[src/rtl/serial_word_assembler_pkg.sv]
// Shared types and helpers for the serial word assembler and its output buffer.
package serial_word_assembler_pkg;

  typedef enum logic [1:0] {
    S_IDLE,
    S_SHIFT,
    S_PARITY
  } state_t;

  localparam int DEFAULT_WIDTH = 4;
  localparam int PARITY_MAX_W  = 64;

  // Even-parity bit for a word zero-extended to PARITY_MAX_W bits.
  function automatic logic even_parity(input logic [PARITY_MAX_W-1:0] data);
    return ^data;
  endfunction

endpackage

[src/rtl/word_out_buffer.sv]
// Single-entry holding register for assembled words: valid/ready toward the
// consumer, and a sticky overrun flag for words that arrive while one is held.
module word_out_buffer
  import serial_word_assembler_pkg::*;
#(
  parameter int WIDTH = DEFAULT_WIDTH
) (
  input  logic             clk,
  input  logic             rst_n,
  input  logic             load_valid,
  input  logic [WIDTH-1:0] load_word,
  input  logic             in_ready,
  input  logic             in_clr_overrun,
  output logic [WIDTH-1:0] out_word,
  output logic             out_valid,
  output logic             out_overrun
);

  logic [WIDTH-1:0] word_q, word_d;
  logic             valid_q, valid_d;
  logic             overrun_q, overrun_d;
  logic             accept;
  logic             drop;

  always_comb begin
    accept    = valid_q & in_ready;
    drop      = load_valid & valid_q & ~in_ready;
    word_d    = word_q;
    valid_d   = valid_q;
    overrun_d = overrun_q;

    // A word accepted this cycle frees the slot for a word completing now.
    if (load_valid && !drop) begin
      word_d  = load_word;
      valid_d = 1'b1;
    end else if (accept) begin
      valid_d = 1'b0;
    end

    if (drop) begin
      overrun_d = 1'b1;
    end else if (in_clr_overrun) begin
      overrun_d = 1'b0;
    end
  end

  always_ff @(posedge clk) begin
    if (!rst_n) begin
      word_q    <= '0;
      valid_q   <= 1'b0;
      overrun_q <= 1'b0;
    end else begin
      word_q    <= word_d;
      valid_q   <= valid_d;
      overrun_q <= overrun_d;
    end
  end

  assign out_word    = word_q;
  assign out_valid   = valid_q;
  assign out_overrun = overrun_q;

endmodule

[src/rtl/serial_word_assembler.sv]
// Collects an MSB-first serial bit stream into WIDTH-bit words and hands them to
// word_out_buffer. Define SERIAL_WORD_ASSEMBLER_PARITY_CHECK_EN for a trailing even-parity bit.
module serial_word_assembler
  import serial_word_assembler_pkg::*;
#(
  parameter int WIDTH = DEFAULT_WIDTH,
  parameter int CNT_W = $clog2(WIDTH)
) (
  input  logic             clk,
  input  logic             rst_n,
  input  logic             in_bit,
  input  logic             in_bit_valid,
  input  logic             in_sync,
  input  logic             in_ready,
  input  logic             in_clr_overrun,
  output logic [WIDTH-1:0] out_word,
  output logic             out_valid,
  output logic             out_overrun,
  output logic             out_parity_err
);

`ifdef SERIAL_WORD_ASSEMBLER_PARITY_CHECK_EN
  localparam int SHIFT_W = WIDTH;
`else
  localparam int SHIFT_W = WIDTH - 1;
`endif

  state_t           state_q, state_d;
  logic [CNT_W-1:0] cnt_q, cnt_d;
  logic [SHIFT_W-1:0] shift_q, shift_d;
  logic             done_valid;
  logic [WIDTH-1:0] done_word;
`ifdef SERIAL_WORD_ASSEMBLER_PARITY_CHECK_EN
  logic             parity_err_q, parity_err_d;
`endif

  always_comb begin
    state_d    = state_q;
    cnt_d      = cnt_q;
    shift_d    = shift_q;
    done_valid = 1'b0;
    done_word  = {shift_q[WIDTH-2:0], in_bit};
`ifdef SERIAL_WORD_ASSEMBLER_PARITY_CHECK_EN
    parity_err_d = 1'b0;
`endif

    // A sync restarts the frame; a bit arriving with it is the first of the new one.
    if (in_sync) begin
      state_d = S_IDLE;
      cnt_d   = '0;
      if (in_bit_valid) begin
        shift_d = (shift_q << 1) | SHIFT_W'(in_bit);
        cnt_d   = CNT_W'(1);
        state_d = S_SHIFT;
      end
    end else if (in_bit_valid) begin
      unique case (state_q)
        S_IDLE: begin
          shift_d = (shift_q << 1) | SHIFT_W'(in_bit);
          cnt_d   = CNT_W'(1);
          state_d = S_SHIFT;
        end
        S_SHIFT: begin
          shift_d = (shift_q << 1) | SHIFT_W'(in_bit);
          if (cnt_q == CNT_W'(WIDTH - 1)) begin
            cnt_d = '0;
`ifdef SERIAL_WORD_ASSEMBLER_PARITY_CHECK_EN
            state_d = S_PARITY;
`else
            state_d    = S_IDLE;
            done_valid = 1'b1;
`endif
          end else begin
            cnt_d = cnt_q + CNT_W'(1);
          end
        end
`ifdef SERIAL_WORD_ASSEMBLER_PARITY_CHECK_EN
        S_PARITY: begin
          state_d   = S_IDLE;
          done_word = shift_q;
          if (in_bit == even_parity(PARITY_MAX_W'(shift_q))) begin
            done_valid = 1'b1;
          end else begin
            parity_err_d = 1'b1;
          end
        end
`endif
        default: begin
          state_d = S_IDLE;
          cnt_d   = '0;
        end
      endcase
    end
  end

  always_ff @(posedge clk) begin
    if (!rst_n) begin
      state_q <= S_IDLE;
      cnt_q   <= '0;
      shift_q <= '0;
`ifdef SERIAL_WORD_ASSEMBLER_PARITY_CHECK_EN
      parity_err_q <= 1'b0;
`endif
    end else begin
      state_q <= state_d;
      cnt_q   <= cnt_d;
      shift_q <= shift_d;
`ifdef SERIAL_WORD_ASSEMBLER_PARITY_CHECK_EN
      parity_err_q <= parity_err_d;
`endif
    end
  end

`ifdef SERIAL_WORD_ASSEMBLER_PARITY_CHECK_EN
  assign out_parity_err = parity_err_q;
`else
  assign out_parity_err = 1'b0;
`endif

  word_out_buffer #(
    .WIDTH(WIDTH)
  ) u_word_out_buffer (
    .clk           (clk),
    .rst_n         (rst_n),
    .load_valid    (done_valid),
    .load_word     (done_word),
    .in_ready      (in_ready),
    .in_clr_overrun(in_clr_overrun),
    .out_word      (out_word),
    .out_valid     (out_valid),
    .out_overrun   (out_overrun)
  );

endmodule
[config.mk]
export PLATFORM = asap7
export DESIGN_NAME = serial_word_assembler
export DESIGN_NICKNAME = d
export VERILOG_FILES = /design/src/rtl/serial_word_assembler_pkg.sv /design/src/rtl/word_out_buffer.sv /design/src/rtl/serial_word_assembler.sv
export SDC_FILE = /design/constraint.sdc
export NUM_CORES = 1
export LEC_CHECK = 0
export ABC_CLOCK_PERIOD_IN_PS = 150
export BUFFER_PORTS_ARGS = -buffer_cell BUFx4_ASAP7_75t_R
export CAP_MARGIN = 20
export CORE_AREA = 1 1 5.1 5.3
export CORNER = BC
export DETAILED_ROUTE_END_ITERATION = 8
export DIE_AREA = 0 0 6.1 6.3
export PLACE_DENSITY = 0.76
export SLEW_MARGIN = 10
export SYNTH_ARGS = -nofsm -noshare
export SYNTH_HDL_FRONTEND = slang
export SYNTH_SLANG_ARGS = --single-unit
[constraint.sdc]
# times in ps, capacitances in fF
create_clock -name clk -period 150 [get_ports clk]
set_clock_uncertainty 5 [all_clocks]
set_input_delay 30 -clock clk [delete_from_list [all_inputs] [get_ports clk]]
set_output_delay 30 -clock clk [all_outputs]
set_load 2 [all_outputs]
* Yosys cells after proc, flatten, opt, wreduce, memory -nomap -nowiden
Index checks and enable logic that the tools add are counted.
** Word-level totals
- Word-level logic and storage cells :: 46
- Flip-flop bits (word level) :: 13
** Operators by class
- Bitwise logic cells :: 5
- Reduce and logical (&&, ||, !) cells :: 10
- Equality and inequality tests :: 3
- Add/subtract/negate cells :: 1
- Mux-type cells :: 21
** Operators by type and width (count)
- 2-bit 2-to-1 mux :: 6
- 3-bit 2-to-1 mux :: 4
- 1-bit 2-to-1 mux :: 9
- 2-bit one-hot mux with 2 select lines :: 2
- 2-bit nonzero test :: 4
- 2-bit AND reduction :: 2
- 1-bit AND :: 3
- 3-bit != test (second input constant) :: 1
- 3-bit by 1-bit bitwise OR with 3-bit output :: 1
- 2-bit by 1-bit adder with 2-bit output (second input constant) :: 1
- 2-bit by 1-bit equality test with 1-bit output (second input constant) :: 1
- 2-bit equality test (second input constant) :: 1
- 2-bit logical NOT :: 1
- 2-bit OR reduction :: 1
- 1-bit logical AND :: 1
- 1-bit logical NOT :: 1
- 1-bit NOT :: 1

* Longest topological paths before layout
Gate-level depths: netlist of run 1.
- Depth after elaboration :: 10
- Gate-level depth with buffers :: 4
- Mapped depth without buffers :: 3

* Cells and area by module
From an unflattened synthesis of run 1, not the netlist that was laid out.
** Second synthesis, totals
- Cell total of the unflattened synthesis :: 62
- Area, all modules :: 7.596 um^2
** By module, submodules not included
- serial_word_assembler :: instances 1, cells each 35, area an instance 4.112 um^2
- word_out_buffer :: instances 1, cells each 27, area an instance 3.485 um^2

* Worst setup path after synthesis of run 1
OpenSTA, ideal clock, no wires.
- Kind :: register -> register
- From :: register cnt_q[1]
- To :: register u_word_out_buffer.word_q[3], in the netlist u_word_out_buffer.out_word[3]
- Stages on the path, launching flop included :: 4
- Arrival :: 125.3 ps
- Setup slack :: 9.6 ps
- Period minus slack after synthesis :: 140.4 ps
- Data required time :: 134.9 ps
- Setup time :: 10.1 ps
- Cell sequence :: DFFHQNx1 -> OR2x6 -> OR5x1 -> OA211x2
** On the way
- Cells in the longest elaborated chain, start to end :: 9
** RTL lines
- from (decl) :: RTL line serial_word_assembler.sv:29 : logic [CNT_W-1:0] cnt_q, cnt_d;
- from (signal assigned) :: RTL line serial_word_assembler.sv:106 : cnt_q <= cnt_d;
- 2-bit equality test * :: RTL line serial_word_assembler.sv:65 : if (cnt_q == CNT_W'(WIDTH - 1)) begin
- 1-bit 2-to-1 mux * :: RTL line serial_word_assembler.sv:65
- 1-bit 2-to-1 mux * :: RTL line serial_word_assembler.sv:57 : unique case (state_q)
- 1-bit 2-to-1 mux * :: RTL line serial_word_assembler.sv:56 : end else if (in_bit_valid) begin
- 1-bit 2-to-1 mux * :: RTL line serial_word_assembler.sv:48 : if (in_sync) begin
- 1-bit AND (2 in series) :: RTL line word_out_buffer.sv:27 : drop = load_valid & valid_q & ~in_ready;
- 1-bit logical NOT :: RTL line word_out_buffer.sv:33 : if (load_valid && !drop) begin
- 1-bit logical AND * :: RTL line word_out_buffer.sv:33
- to (signal assigned) :: RTL line word_out_buffer.sv:53 : word_q <= word_d;
- to (decl) :: RTL line word_out_buffer.sv:19 : logic [WIDTH-1:0] word_q, word_d;
Every way passes the cells marked *; elsewhere a longest branch is shown, timed or not.
A chain may end at the register's enable or synchronous reset.

* Final worst setup path of run 1
Ends and elaborated chain as after synthesis.

==> results of run 1 <==
[flip-flops by register name, indices dropped and copies added, names as in the netlist]
name,count
u_word_out_buffer.out_overrun,1
u_word_out_buffer.out_valid,1
state_q,1
cnt_q,2
u_word_out_buffer.out_word,4
shift_q,3
[per-stage QoR]
stage,cell area (µm²),power [W],worst slack [ps],std cells
after global placement,10.2,0.000157,8.40,104
after global routing,10.5,0.000244,9.22,108
after detailed placement,10.2,0.000157,7.20,104
final,10.5,0.000238,12.6,108
after floorplan,8.24,0.000149,9.57,64
after CTS,10.5,0.000239,12.3,108
[how the worst max path moves through the flow]
stage                                     start                             to  slack (ps)  cells after the start
floorplan                              cnt_q[1]  u_word_out_buffer.out_word[3]          10                      3
global placement                       cnt_q[1]  u_word_out_buffer.out_word[3]           8                      3
detailed placement                     cnt_q[1]  u_word_out_buffer.out_word[3]           7                      3
CTS                 u_word_out_buffer.out_valid                      out_valid          12                      2
global route        u_word_out_buffer.out_valid                      out_valid           9                      2
finish                                 cnt_q[1]  u_word_out_buffer.out_word[3]          13                      3
[worst register-to-register path, stage delays in order, from the launching register on]
cell      delay, ps
DFFHQNx1         49
OR2x6            27
OR5x1            31
OA211x2          26
[report_power, final]
part / switching, W / leakage (nW) / internal [W] / total, W
clock: 0.0000416 / 0.217 / 0.0000429 / 0.0000845
combinational: 0.0000132 / 4.55 / 0.0000134 / 0.0000266
sequential: 0.00000306 / 1.96 / 0.000124 / 0.000127
[per-layer routing]
metal / vias up / global-route usage
M7: - / 0
M6: 0 / 0
M5: 0 / 0.0316
M4: 9 / 0.0298
M3: 32 / 0.0749
M2: 306 / 0.103
M1: 241 / -
[cell usage in the layout, fill, tap and decap left out]
master    netlist  final
AO21x1          2      2
TIELOx1         1      1
OA211x2         7      7
OR5x1           1      1
AND2x2          1      1
BUFx4           0     12
AND4x1          2      2
INVx3           1      1
BUFx3           1      1
OR3x4           1      1
OA221x2         1      1
AOI21x1         1      1
OA21x2          1      1
OAI21x1         2      2
DFFHQNx1       12     12
NAND2x1         4      4
AND3x1          2      2
NOR2x1          4      4
INVx1          11     11
BUFx4f          0      1
BUFx2           2      3
OR4x1           2      2
OR2x2           1      1
OR3x1           2      2
OR2x6           2      2
[kinds of logic after synthesis]
logic type,count (synthesis),synth area share
simple gates,22,0.271
buf+inv,15,0.0956
compound gates,14,0.204
flops,12,0.425
other cells,1,0.00531
[cell type report]
type,instances,share of cell area
Timing Repair Buffer,13,0.125
Tap cell,30,0.0831
Clock buffer,4,0.0319
Inverter,12,0.0526
Sequential cell,12,0.332
Multi-Input combinational cell,36,0.371
Tie cell,1,0.00416
==> results by group, run 1 <==
Status
  • Status: complete, no violations

Global route
  • GRT Total Usage: 0.0475
  • First-pass GRT wire length: 223 µm
  • Largest net degree at the start of global routing: 13
  • Overflow after GRT: 0
  • Vias in the first global route: 546

Worst setup path
  • Worst setup EP type: flop
  • Crit-path slowest cell: DFFHQNx1
  • Path type of the worst setup path: flop to flop
  • Flop2flop setup slack: 13 ps
  • CP Max Fanout: 5
  • Worst R2R Path Depth: 3
  • Crit path required time: 176 ps
  • Crit path cell chain: OR2x6, OR5x1, OA211x2
  • CP arrival: 164 ps
  • RR Startpoint: cnt_q[1]
  • Largest stage delay, worst path: 49 ps
  • Top delay family on crit path: simple AND/OR/NAND/NOR gates
  • Worst setup SP type: flop
  • CP Buf/Inv Count: 0
  • Reg-to-Reg End: u_word_out_buffer.out_word[3]

STA
  • Achievable Freq: 7.28 GHz
  • Fin crit period: 137 ps
  • Slew Limit Fails: 0
  • Final hold violations: 0
  • RSZ-0062 raised after global routing: false
  • # setup viols final: 0
  • Worst slew pin tran: 34.8 ps
  • Period utilization: 0.916
  • Final setup TNS: 0 ps
  • Hold slack final: 16.5 ps
  • Relative slew slack: 0.891

Drt
  • DR WL M3: 59 µm
  • DR iter-0 viols: 7
  • First-pass DRT Iterations: 2
  • M4 wire len: 14 µm
  • # DRC: 0
  • Top sig layer: M5
  • Routed via count: 588
  • Post-route ant nets: 0
  • Detailed Route WL: 132 µm
  • Wire per inst: 1.22 µm
  • Via-to-Cell Ratio: 5.44
  • WL M2: 52 µm

Layout
  • # nets final: 86
  • Ant diodes: 0
  • Synthesis-to-layout area growth: 27.8%
  • Final core utilization: 0.642
  • Filler cells: 101
  • Area of the multi-input gates: 3.91 µm²
  • FF+latch area: 3.50 µm²
  • Share of cells above drive strength 1: 0.410

Clock tree
  • CTS tree: done
  • Number of buffers created by CTS: 3
  • CTS max path bufs: 2
  • CTS clk-pin slew, worst paths: 17 ps
  • Hold-fix buffers, CTS: 0
  • Setup bufs post-CTS: 0
  • CTS sink cnt: 12
  • Post-CTS sizing: 0
  • H-tree Lvls: 1
  • Clock Tree Root: BUFx2
  • Worst skew pair latency: 30 ps

Min path
  • Worst hold stages: 2
  • Worst Hold End: u_word_out_buffer.out_overrun
  • Worst Hold Class: input port to flop
  • Min-delay src: rst_n

Synth
  • Warnings from Yosys: 1
  • Synth cell count leaders: DFFHQNx1 (12), INVx1 (11), OA211x2 (7), NAND2x1 (4), NOR2x1 (4)
  • Syn Nets: 71
  • Post-synthesis cell type count: 23
  • Largest cells by area after synthesis: DFFHQNx1 (42%), OA211x2 (9.9%), INVx1 (5.8%)
  • Yosys top cell by area: DFFHQNx1
  • Most common cell in the netlist: DFFHQNx1
  • Main synth FF type: DFFHQNx1
  • Async SR Flop Fraction: 0
  • Flops & latches, synth: 12
  • Post-synthesis sequential area ratio: 0.425
  • Syn Area/Cell: 0.129 µm²
  • Post-synth top area share: 0.425
  • Syn Std Cell Area: 8.24 µm²
  • Post-synthesis cell count: 64

Floorplanning
  • Number of cell rows: 15
  • Core area: 16.4 µm²
  • Initial Util: 0.502
  • Die Span Y: 6.30 µm
  • I/O Pins: 14
  • Width of the die: 6.10 µm
  • Total die area: 38.4 µm²

Pwr
  • Maximum VDD drop: 8.58 mV
  • Leak: 6.72 nW
  • P per Cell Area: 22600 mW/mm²

Flow run
  • Max_cap viols: 0

Placed design
  • Gpl congestion: 0.484
  • Dpl hpwl: 101 µm
  • I/O Buffers: 12
Power figures use the tool's default switching activity.
==> run 2: changes to the inputs <==
--- a/config.mk
+++ b/config.mk
@@ -8,10 +8,11 @@
 export ABC_CLOCK_PERIOD_IN_PS = 150
 export BUFFER_PORTS_ARGS = -buffer_cell BUFx4_ASAP7_75t_R
 export CAP_MARGIN = 20
-export CORE_AREA = 1 1 5.1 5.3
+export CORE_AREA = 1.5 1.5 5.6 5.8
 export CORNER = BC
+export CTS_CLUSTER_SIZE = 8
 export DETAILED_ROUTE_END_ITERATION = 8
-export DIE_AREA = 0 0 6.1 6.3
+export DIE_AREA = 0 0 7.1 7.3
 export PLACE_DENSITY = 0.76
 export SLEW_MARGIN = 10
 export SYNTH_ARGS = -nofsm -noshare
==> run 2 against run 1 <==
Compared with the run above:
- worst hold slack got worse by 0.68 ps
- power about the same
- fmax is essentially flat
- design area did not move
- critical endpoint unchanged
- highest routed layer unchanged
==> results by group, run 2 (synthesized netlist as in run 1, its figures left out) <==
STA
  • Achievable Freq: 7.27 GHz (about the same)
  • Fin crit period: 138 ps (+0.115 ps)
  • # setup viols final: 0 (unchanged)
  • Slew Limit Fails: 0 (unchanged)
  • Final setup margin: 12.5 ps (-0.115 ps)
  • Final hold violations: 0 (unchanged)
  • Period utilization: 0.917 (about the same)
  • Final setup TNS: 0 ps (unchanged)
  • RSZ-0062 raised after global routing: false
  • Hold slack final: 15.8 ps (-0.675 ps)
  • Worst slew pin tran: 34.9 ps (+0.0260 ps)
  • Relative slew slack: 0.891 (about the same)

Clock tree
  • CTS tree: done
  • H-tree Lvls: 1 (unchanged)
  • CTS clk-pin slew, worst paths: 17 ps (about the same)
  • Clock Tree Root: BUFx2
  • Number of buffers created by CTS: 3 (unchanged)
  • Hold-fix buffers, CTS: 0 (unchanged)
  • CTS sink cnt: 12 (unchanged)
  • Setup bufs post-CTS: 0 (unchanged)
  • Post-CTS sizing: 0 (unchanged)
  • Worst skew pair latency: 30 ps (about the same)
  • CTS max path bufs: 2 (unchanged)

Min path
  • Worst Hold End: cnt_q[0]
  • Worst Hold Class: input port to flop
  • Worst hold stages: 2 (unchanged)
  • Min-delay src: rst_n

Floorplanning
  • Width of the die: 7.10 µm (+16%)
  • Total die area: 51.8 µm² (+35%)
  • Initial Util: 0.502 (unchanged)
  • Number of cell rows: 15 (unchanged)
  • Core area: 16.4 µm² (unchanged)
  • I/O Pins: 14 (unchanged)
  • Die Span Y: 7.30 µm (+16%)

Drt
  • Routed via count: 565 (-3.9%)
  • Detailed Route WL: 130 µm (-1.5%)
  • First-pass DRT Iterations: 2 (unchanged)
  • Post-route ant nets: 0 (unchanged)
  • WL M2: 58 µm (+12%)
  • DR WL M3: 54 µm (-8.5%)
  • Wire per inst: 1.20 µm (-1.5%)
  • M4 wire len: 10 µm (-29%)
  • DR iter-0 viols: 11 (+4)
  • # DRC: 0 (unchanged)
  • Via-to-Cell Ratio: 5.23 (-3.9%)

Layout
  • # nets final: 86 (unchanged)
  • Fin cells: 108 (unchanged)
  • Synthesis-to-layout area growth: 27.8% (unchanged)
  • Filler cells: 85 (-16%)
  • Ant diodes: 0 (unchanged)
  • Most frequent cells in the layout: DFFHQNx1 (12), BUFx4 (12), INVx1 (11)
  • Share of cells above drive strength 1: 0.410 (unchanged)
  • Max reg flops: 4 (unchanged)

Pwr
  • Leak: 6.72 nW (unchanged)
  • Pwr Total: 0.000238 W (about the same)
  • Maximum VDD drop: 4.00 mV (-53%)
  • P per Cell Area: 22600 mW/mm² (about the same)

Global route
  • Overflow after GRT: 0 (unchanged)
  • First-pass GRT wire length: 224 µm (+0.45%)
  • GRT Total Usage: 0.0346 (-0.0130)
  • Vias in the first global route: 548 (+0.37%)
  • Largest net degree at the start of global routing: 13 (unchanged)

Worst setup path
  • Crit-path slowest cell: DFFHQNx1
  • Worst setup SP type: flop
  • Reg-to-Reg End: u_word_out_buffer.out_word[3]
  • Crit path cell chain: OR2x6, OR5x1, OA211x2
  • CP Buf/Inv Count: 0 (unchanged)
  • CP Launch Point: cnt_q[1]
  • Worst R2R Path Depth: 3 (unchanged)
  • CP arrival: 163 ps (about the same)
  • Largest stage delay, worst path: 49 ps (about the same)
  • RR Startpoint: cnt_q[1]
  • Worst setup EP type: flop
  • Path type of the worst setup path: flop to flop
  • CP Max Fanout: 5 (unchanged)
  • Flop2flop setup slack: 12 ps (about the same)
  • Crit path required time: 176 ps (about the same)
  • Top delay family on crit path: simple AND/OR/NAND/NOR gates

Placed design
  • I/O Buffers: 12 (unchanged)
  • DP Cell Count: 104 (unchanged)
  • Gpl congestion: 0.492 (+1.5%)
  • Worst slack at placement: 7.17 ps (-0.0312 ps)
  • Dpl hpwl: 107 µm (+5.9%)

Status
  • Status: complete, no violations

Flow run
  • Max_cap viols: 0 (unchanged)
## run 2: cell counts in the layout (fill, tap and decap cells not counted)
Identical to the previous run, type by type.
## run 2: area by class of cell
type | instances | area (µm²) | area share
Multi-Input combinational cell | 36 | 3.91 | 0.371
Tap cell | 30 | 0.875 | 0.0831
Sequential cell | 12 | 3.50 | 0.332
Timing Repair Buffer | 13 | 1.31 | 0.125
Inverter | 12 | 0.554 | 0.0526
Tie cell | 1 | 0.0437 | 0.00416
Clock buffer | 4 | 0.335 | 0.0319
## run 2: power breakdown
part | total, W | leakage (nW) | switching, W | internal, W
registers | 0.000127 | 1.96 | 0.00000304 | 0.000124
logic | 0.0000264 | 4.55 | 0.0000130 | 0.0000134
clock network | 0.0000847 | 0.217 | 0.0000418 | 0.0000429
## run 2: per-stage QoR
stage	util	area (µm²)
5_1_grt	0.642	10.5
4_1_cts	0.642	10.5
2_1_floorplan	-	8.24
3_5_place_dp	0.621	10.2
3_3_place_gp	0.621	10.2
6_report	0.642	10.5
## run 2: metal layers
metal  track usage  share of wire  vias to the layer above
M6               0              0                        0
M2          0.0713           0.45                      288
M7               0              0                        -
M4          0.0187          0.077                        8
M5          0.0204          0.054                        0
M3          0.0605           0.42                       28
M1               -              -                      241
## run 2: worst register-to-register path, stage delays in order, from the launching register on
cell      delay (ps)
DFFHQNx1          49
OR2x6             27
OR5x1             31
OA211x2           26
## run 2: worst max path at each step
stage | cells past startpoint | endpoint
floorplan | 3 | u_word_out_buffer.out_word[3]
global placement | 3 | u_word_out_buffer.out_word[3]
detailed placement | 3 | u_word_out_buffer.out_word[3]
CTS | 2 | out_valid
global route | 2 | out_valid
finish | 3 | u_word_out_buffer.out_word[3]
==> run 3: changes to the inputs <==
--- a/config.mk
+++ b/config.mk
@@ -5,7 +5,7 @@
 export SDC_FILE = /design/constraint.sdc
 export NUM_CORES = 1
 export LEC_CHECK = 0
-export ABC_CLOCK_PERIOD_IN_PS = 150
+export ABC_CLOCK_PERIOD_IN_PS = 130
 export BUFFER_PORTS_ARGS = -buffer_cell BUFx4_ASAP7_75t_R
 export CAP_MARGIN = 20
 export CORE_AREA = 1.5 1.5 5.6 5.8
==> constraint.sdc (replaced) <==
# times in ps, capacitances in fF
create_clock -name clk -period 130 [get_ports clk]
set_clock_uncertainty 5 [all_clocks]
set_input_delay 26 -clock clk [delete_from_list [all_inputs] [get_ports clk]]
set_output_delay 26 -clock clk [all_outputs]
set_load 2 [all_outputs]
==> run 3 against run 2 <==
Compared with the run above:
- the flow now finishes with violations (setup timing)
- combinational power increased by 30%
- fmax is 4.6% higher
- die area is the same
- worst hold slack worse by 4.0 ps
- power increased by 17%
- clock power up 16%
- routed wire length up 12%
- critical path type unchanged
- first-iteration DRC count fell by 64%
- design area increased by 7.1%
- via count rose by 11%
==> results by group, run 3 (synthesized netlist as in run 1, its figures left out) <==
Status
  • Status: finished, violations left
  • Failing checks: setup timing

Drt
  • Via-to-Cell Ratio: 5.41 (+3.5%)
  • First-pass DRT Iterations: 2 (unchanged)
  • DR iter-0 viols: 4 (-7)
  • Wire per inst: 1.25 µm (+3.8%)
  • Post-route ant nets: 0 (unchanged)
  • Detailed Route WL: 145 µm (+12%)
  • # DRC: 0 (unchanged)
  • Routed via count: 628 (+11%)

STA
  • Fin crit period: 131 ps (-6.11 ps)
  • Achievable Freq: 7.61 GHz (+4.6%)
  • Worst slew pin tran: 27.5 ps (-7.39 ps)
  • Final setup margin: -1.43 ps (-13.9 ps)
  • # setup viols final: 1 (+1)
  • Hold slack final: 11.9 ps (-3.97 ps)
  • Final setup TNS: -1.43 ps (-1.43 ps)
  • Slew Limit Fails: 0 (unchanged)
  • Relative slew slack: 0.914 (+0.0231)
  • Final hold violations: 0 (unchanged)
  • Period utilization: 1.01 (+0.0941)
  • RSZ-0062 raised after global routing: true

Worst setup path
  • Reg-to-Reg End: u_word_out_buffer.out_word[3]
  • CP Max Fanout: 5 (unchanged)
  • Critical Path End: u_word_out_buffer.out_word[3]
  • RR Startpoint: state_q[0]
  • Worst setup EP type: flop
  • Path type of the worst setup path: flop to flop
  • Crit-path slowest cell: DFFHQNx1
  • Worst setup SP type: flop
  • Crit path cell chain: OR2x6, OR5x1, OA211x2
  • Crit path required time: 155 ps (-21 ps)
  • Largest stage delay, worst path: 46 ps (-4 ps)
  • Flop2flop setup slack: -1 ps (-14 ps)
  • CP arrival: 156 ps (-7 ps)
  • CP Launch Point: state_q[0]
  • Worst R2R Path Depth: 3 (unchanged)

Layout
  • Ant diodes: 0 (unchanged)
  • Final instance area: 11.3 µm² (+7.1%)
  • Commonest non-fill, non-tap cell in the layout: DFFHQNx1
  • Filler cells: 89 (+4.7%)
  • # nets final: 94 (+9.3%)
  • Most frequent cells in the layout: DFFHQNx1 (12), INVx1 (11), BUFx4 (10)
  • Share of cells above drive strength 1: 0.477 (+0.0665)
  • Fin cells: 116 (+7.4%)
  • Max reg flops: 4 (unchanged)
  • Synthesis-to-layout area growth: 36.8%

Min path
  • Worst Hold Class: input port to flop

Placed design
  • Placed cell area: 10.6 µm² (+4.3%)
  • Worst slack at placement: -10.7 ps (-17.8 ps)
  • Dpl hpwl: 112 µm (+4.6%)
  • Gpl congestion: 0.486 (-1.2%)
  • I/O Buffers: 12 (unchanged)
  • DP Cell Count: 109 (+4.8%)

Floorplanning
  • Total die area: 51.8 µm² (unchanged)
  • Core area: 16.4 µm² (unchanged)
  • Die Span Y: 7.30 µm (unchanged)
  • I/O Pins: 14 (unchanged)
  • Initial Util: 0.502 (unchanged)
  • Number of cell rows: 15 (unchanged)
  • Width of the die: 7.10 µm (unchanged)

Clock tree
  • CTS clk-pin slew, worst paths: 17 ps (about the same)
  • CTS max path bufs: 2 (unchanged)
  • CTS sink cnt: 12 (unchanged)
  • Clock Tree Root: BUFx2
  • H-tree Lvls: 1 (unchanged)
  • Worst skew pair latency: 30 ps (about the same)
  • Number of buffers created by CTS: 3 (unchanged)
  • CTS tree: done

Pwr
  • Clock power frac: 0.353 (-0.003)
  • Sw Ratio: 0.245 (+0.00202)
  • Maximum VDD drop: 5.03 mV (+26%)
  • Flop pwr share: 0.524 (-0.009)
  • Comb power frac: 0.123 (+0.012)
  • P per Cell Area: 24700 mW/mm² (+9.4%)
  • Pint: 0.000210 W (+17%)
  • Net switching power: 0.0000683 W (+18%)
  • Leak: 7.73 nW (+15%)

Global route
  • Overflow after GRT: 0 (unchanged)
  • Largest net degree at the start of global routing: 13 (unchanged)
  • Vias in the first global route: 585 (+6.8%)
  • GRT Total Usage: 0.0368 (+0.00225)
  • First-pass GRT wire length: 233 µm (+4.0%)

Flow run
  • Max_cap viols: 0 (unchanged)
==> run 3: cell types whose count changed in the layout (fill, tap and decap cells not counted), sizes merged <==
cell,before,now
BUF,17,25
==> run 3: cell type report <==
class                           count  area, µm²  area share
Clock buffer                        4      0.335      0.0298
Inverter                           12      0.554      0.0492
Tap cell                           30      0.875      0.0776
Sequential cell                    12       3.50       0.310
Timing Repair Buffer               21       2.04       0.181
Multi-Input combinational cell     36       3.92       0.348
Tie cell                            1     0.0437     0.00388
==> run 3: per-stage QoR <==
step	total power, W	utilization
floorplan	0.000172	-
global placement	0.000184	0.648
detailed placement	0.000185	0.648
CTS	0.000278	0.675
global route	0.000284	0.687
finish	0.000279	0.687
==> run 3: power by group through the flow <==
stage	clock, W	sequential, W	combinational (W)
finish	0.0000984	0.000146	0.0000342
global route	0.000102	0.000146	0.0000356
CTS	0.0000977	0.000146	0.0000340
detailed placement	0	0.000151	0.0000336
global placement	0	0.000151	0.0000334
floorplan	0	0.000151	0.0000212
==> run 3: what timing repair did <==
action                     CTS  global route
pin swaps                    1             1
hold buffers                 0             0
setup endpoints to repair    3             5
gates resized for setup      1             2
setup buffers                1             2
==> run 3: how the worst min path moves through the flow <==
| stage | startpoint | cells past startpoint | slack (ps) | end |
|---|---|---|---|---|
| finish | rst_n | 2 | 12 | state_q[0] |
| global route | rst_n | 2 | 12 | cnt_q[0] |
| CTS | rst_n | 2 | 12 | cnt_q[0] |
| detailed placement | rst_n | 2 | 46 | state_q[0] |
| global placement | rst_n | 2 | 46 | state_q[0] |
| floorplan | in_sync | 2 | 28 | cnt_q[0] |
==> run 3: metal layers <==
metal,up-vias,GRT usage,routed length (µm)
M7,-,0,0
M6,0,0,0
M5,0,0.0322,13
M4,14,0.0154,11
M3,35,0.0643,66
M2,322,0.0712,55
M1,257,-,-
==> run 3: worst max-delay path: cells and delay by family (launching register included) <==
kind	cells	cell delay, ps
AOI/OAI and AO/OA	1	26
DFF	1	46
and+or+nand+nor	2	54
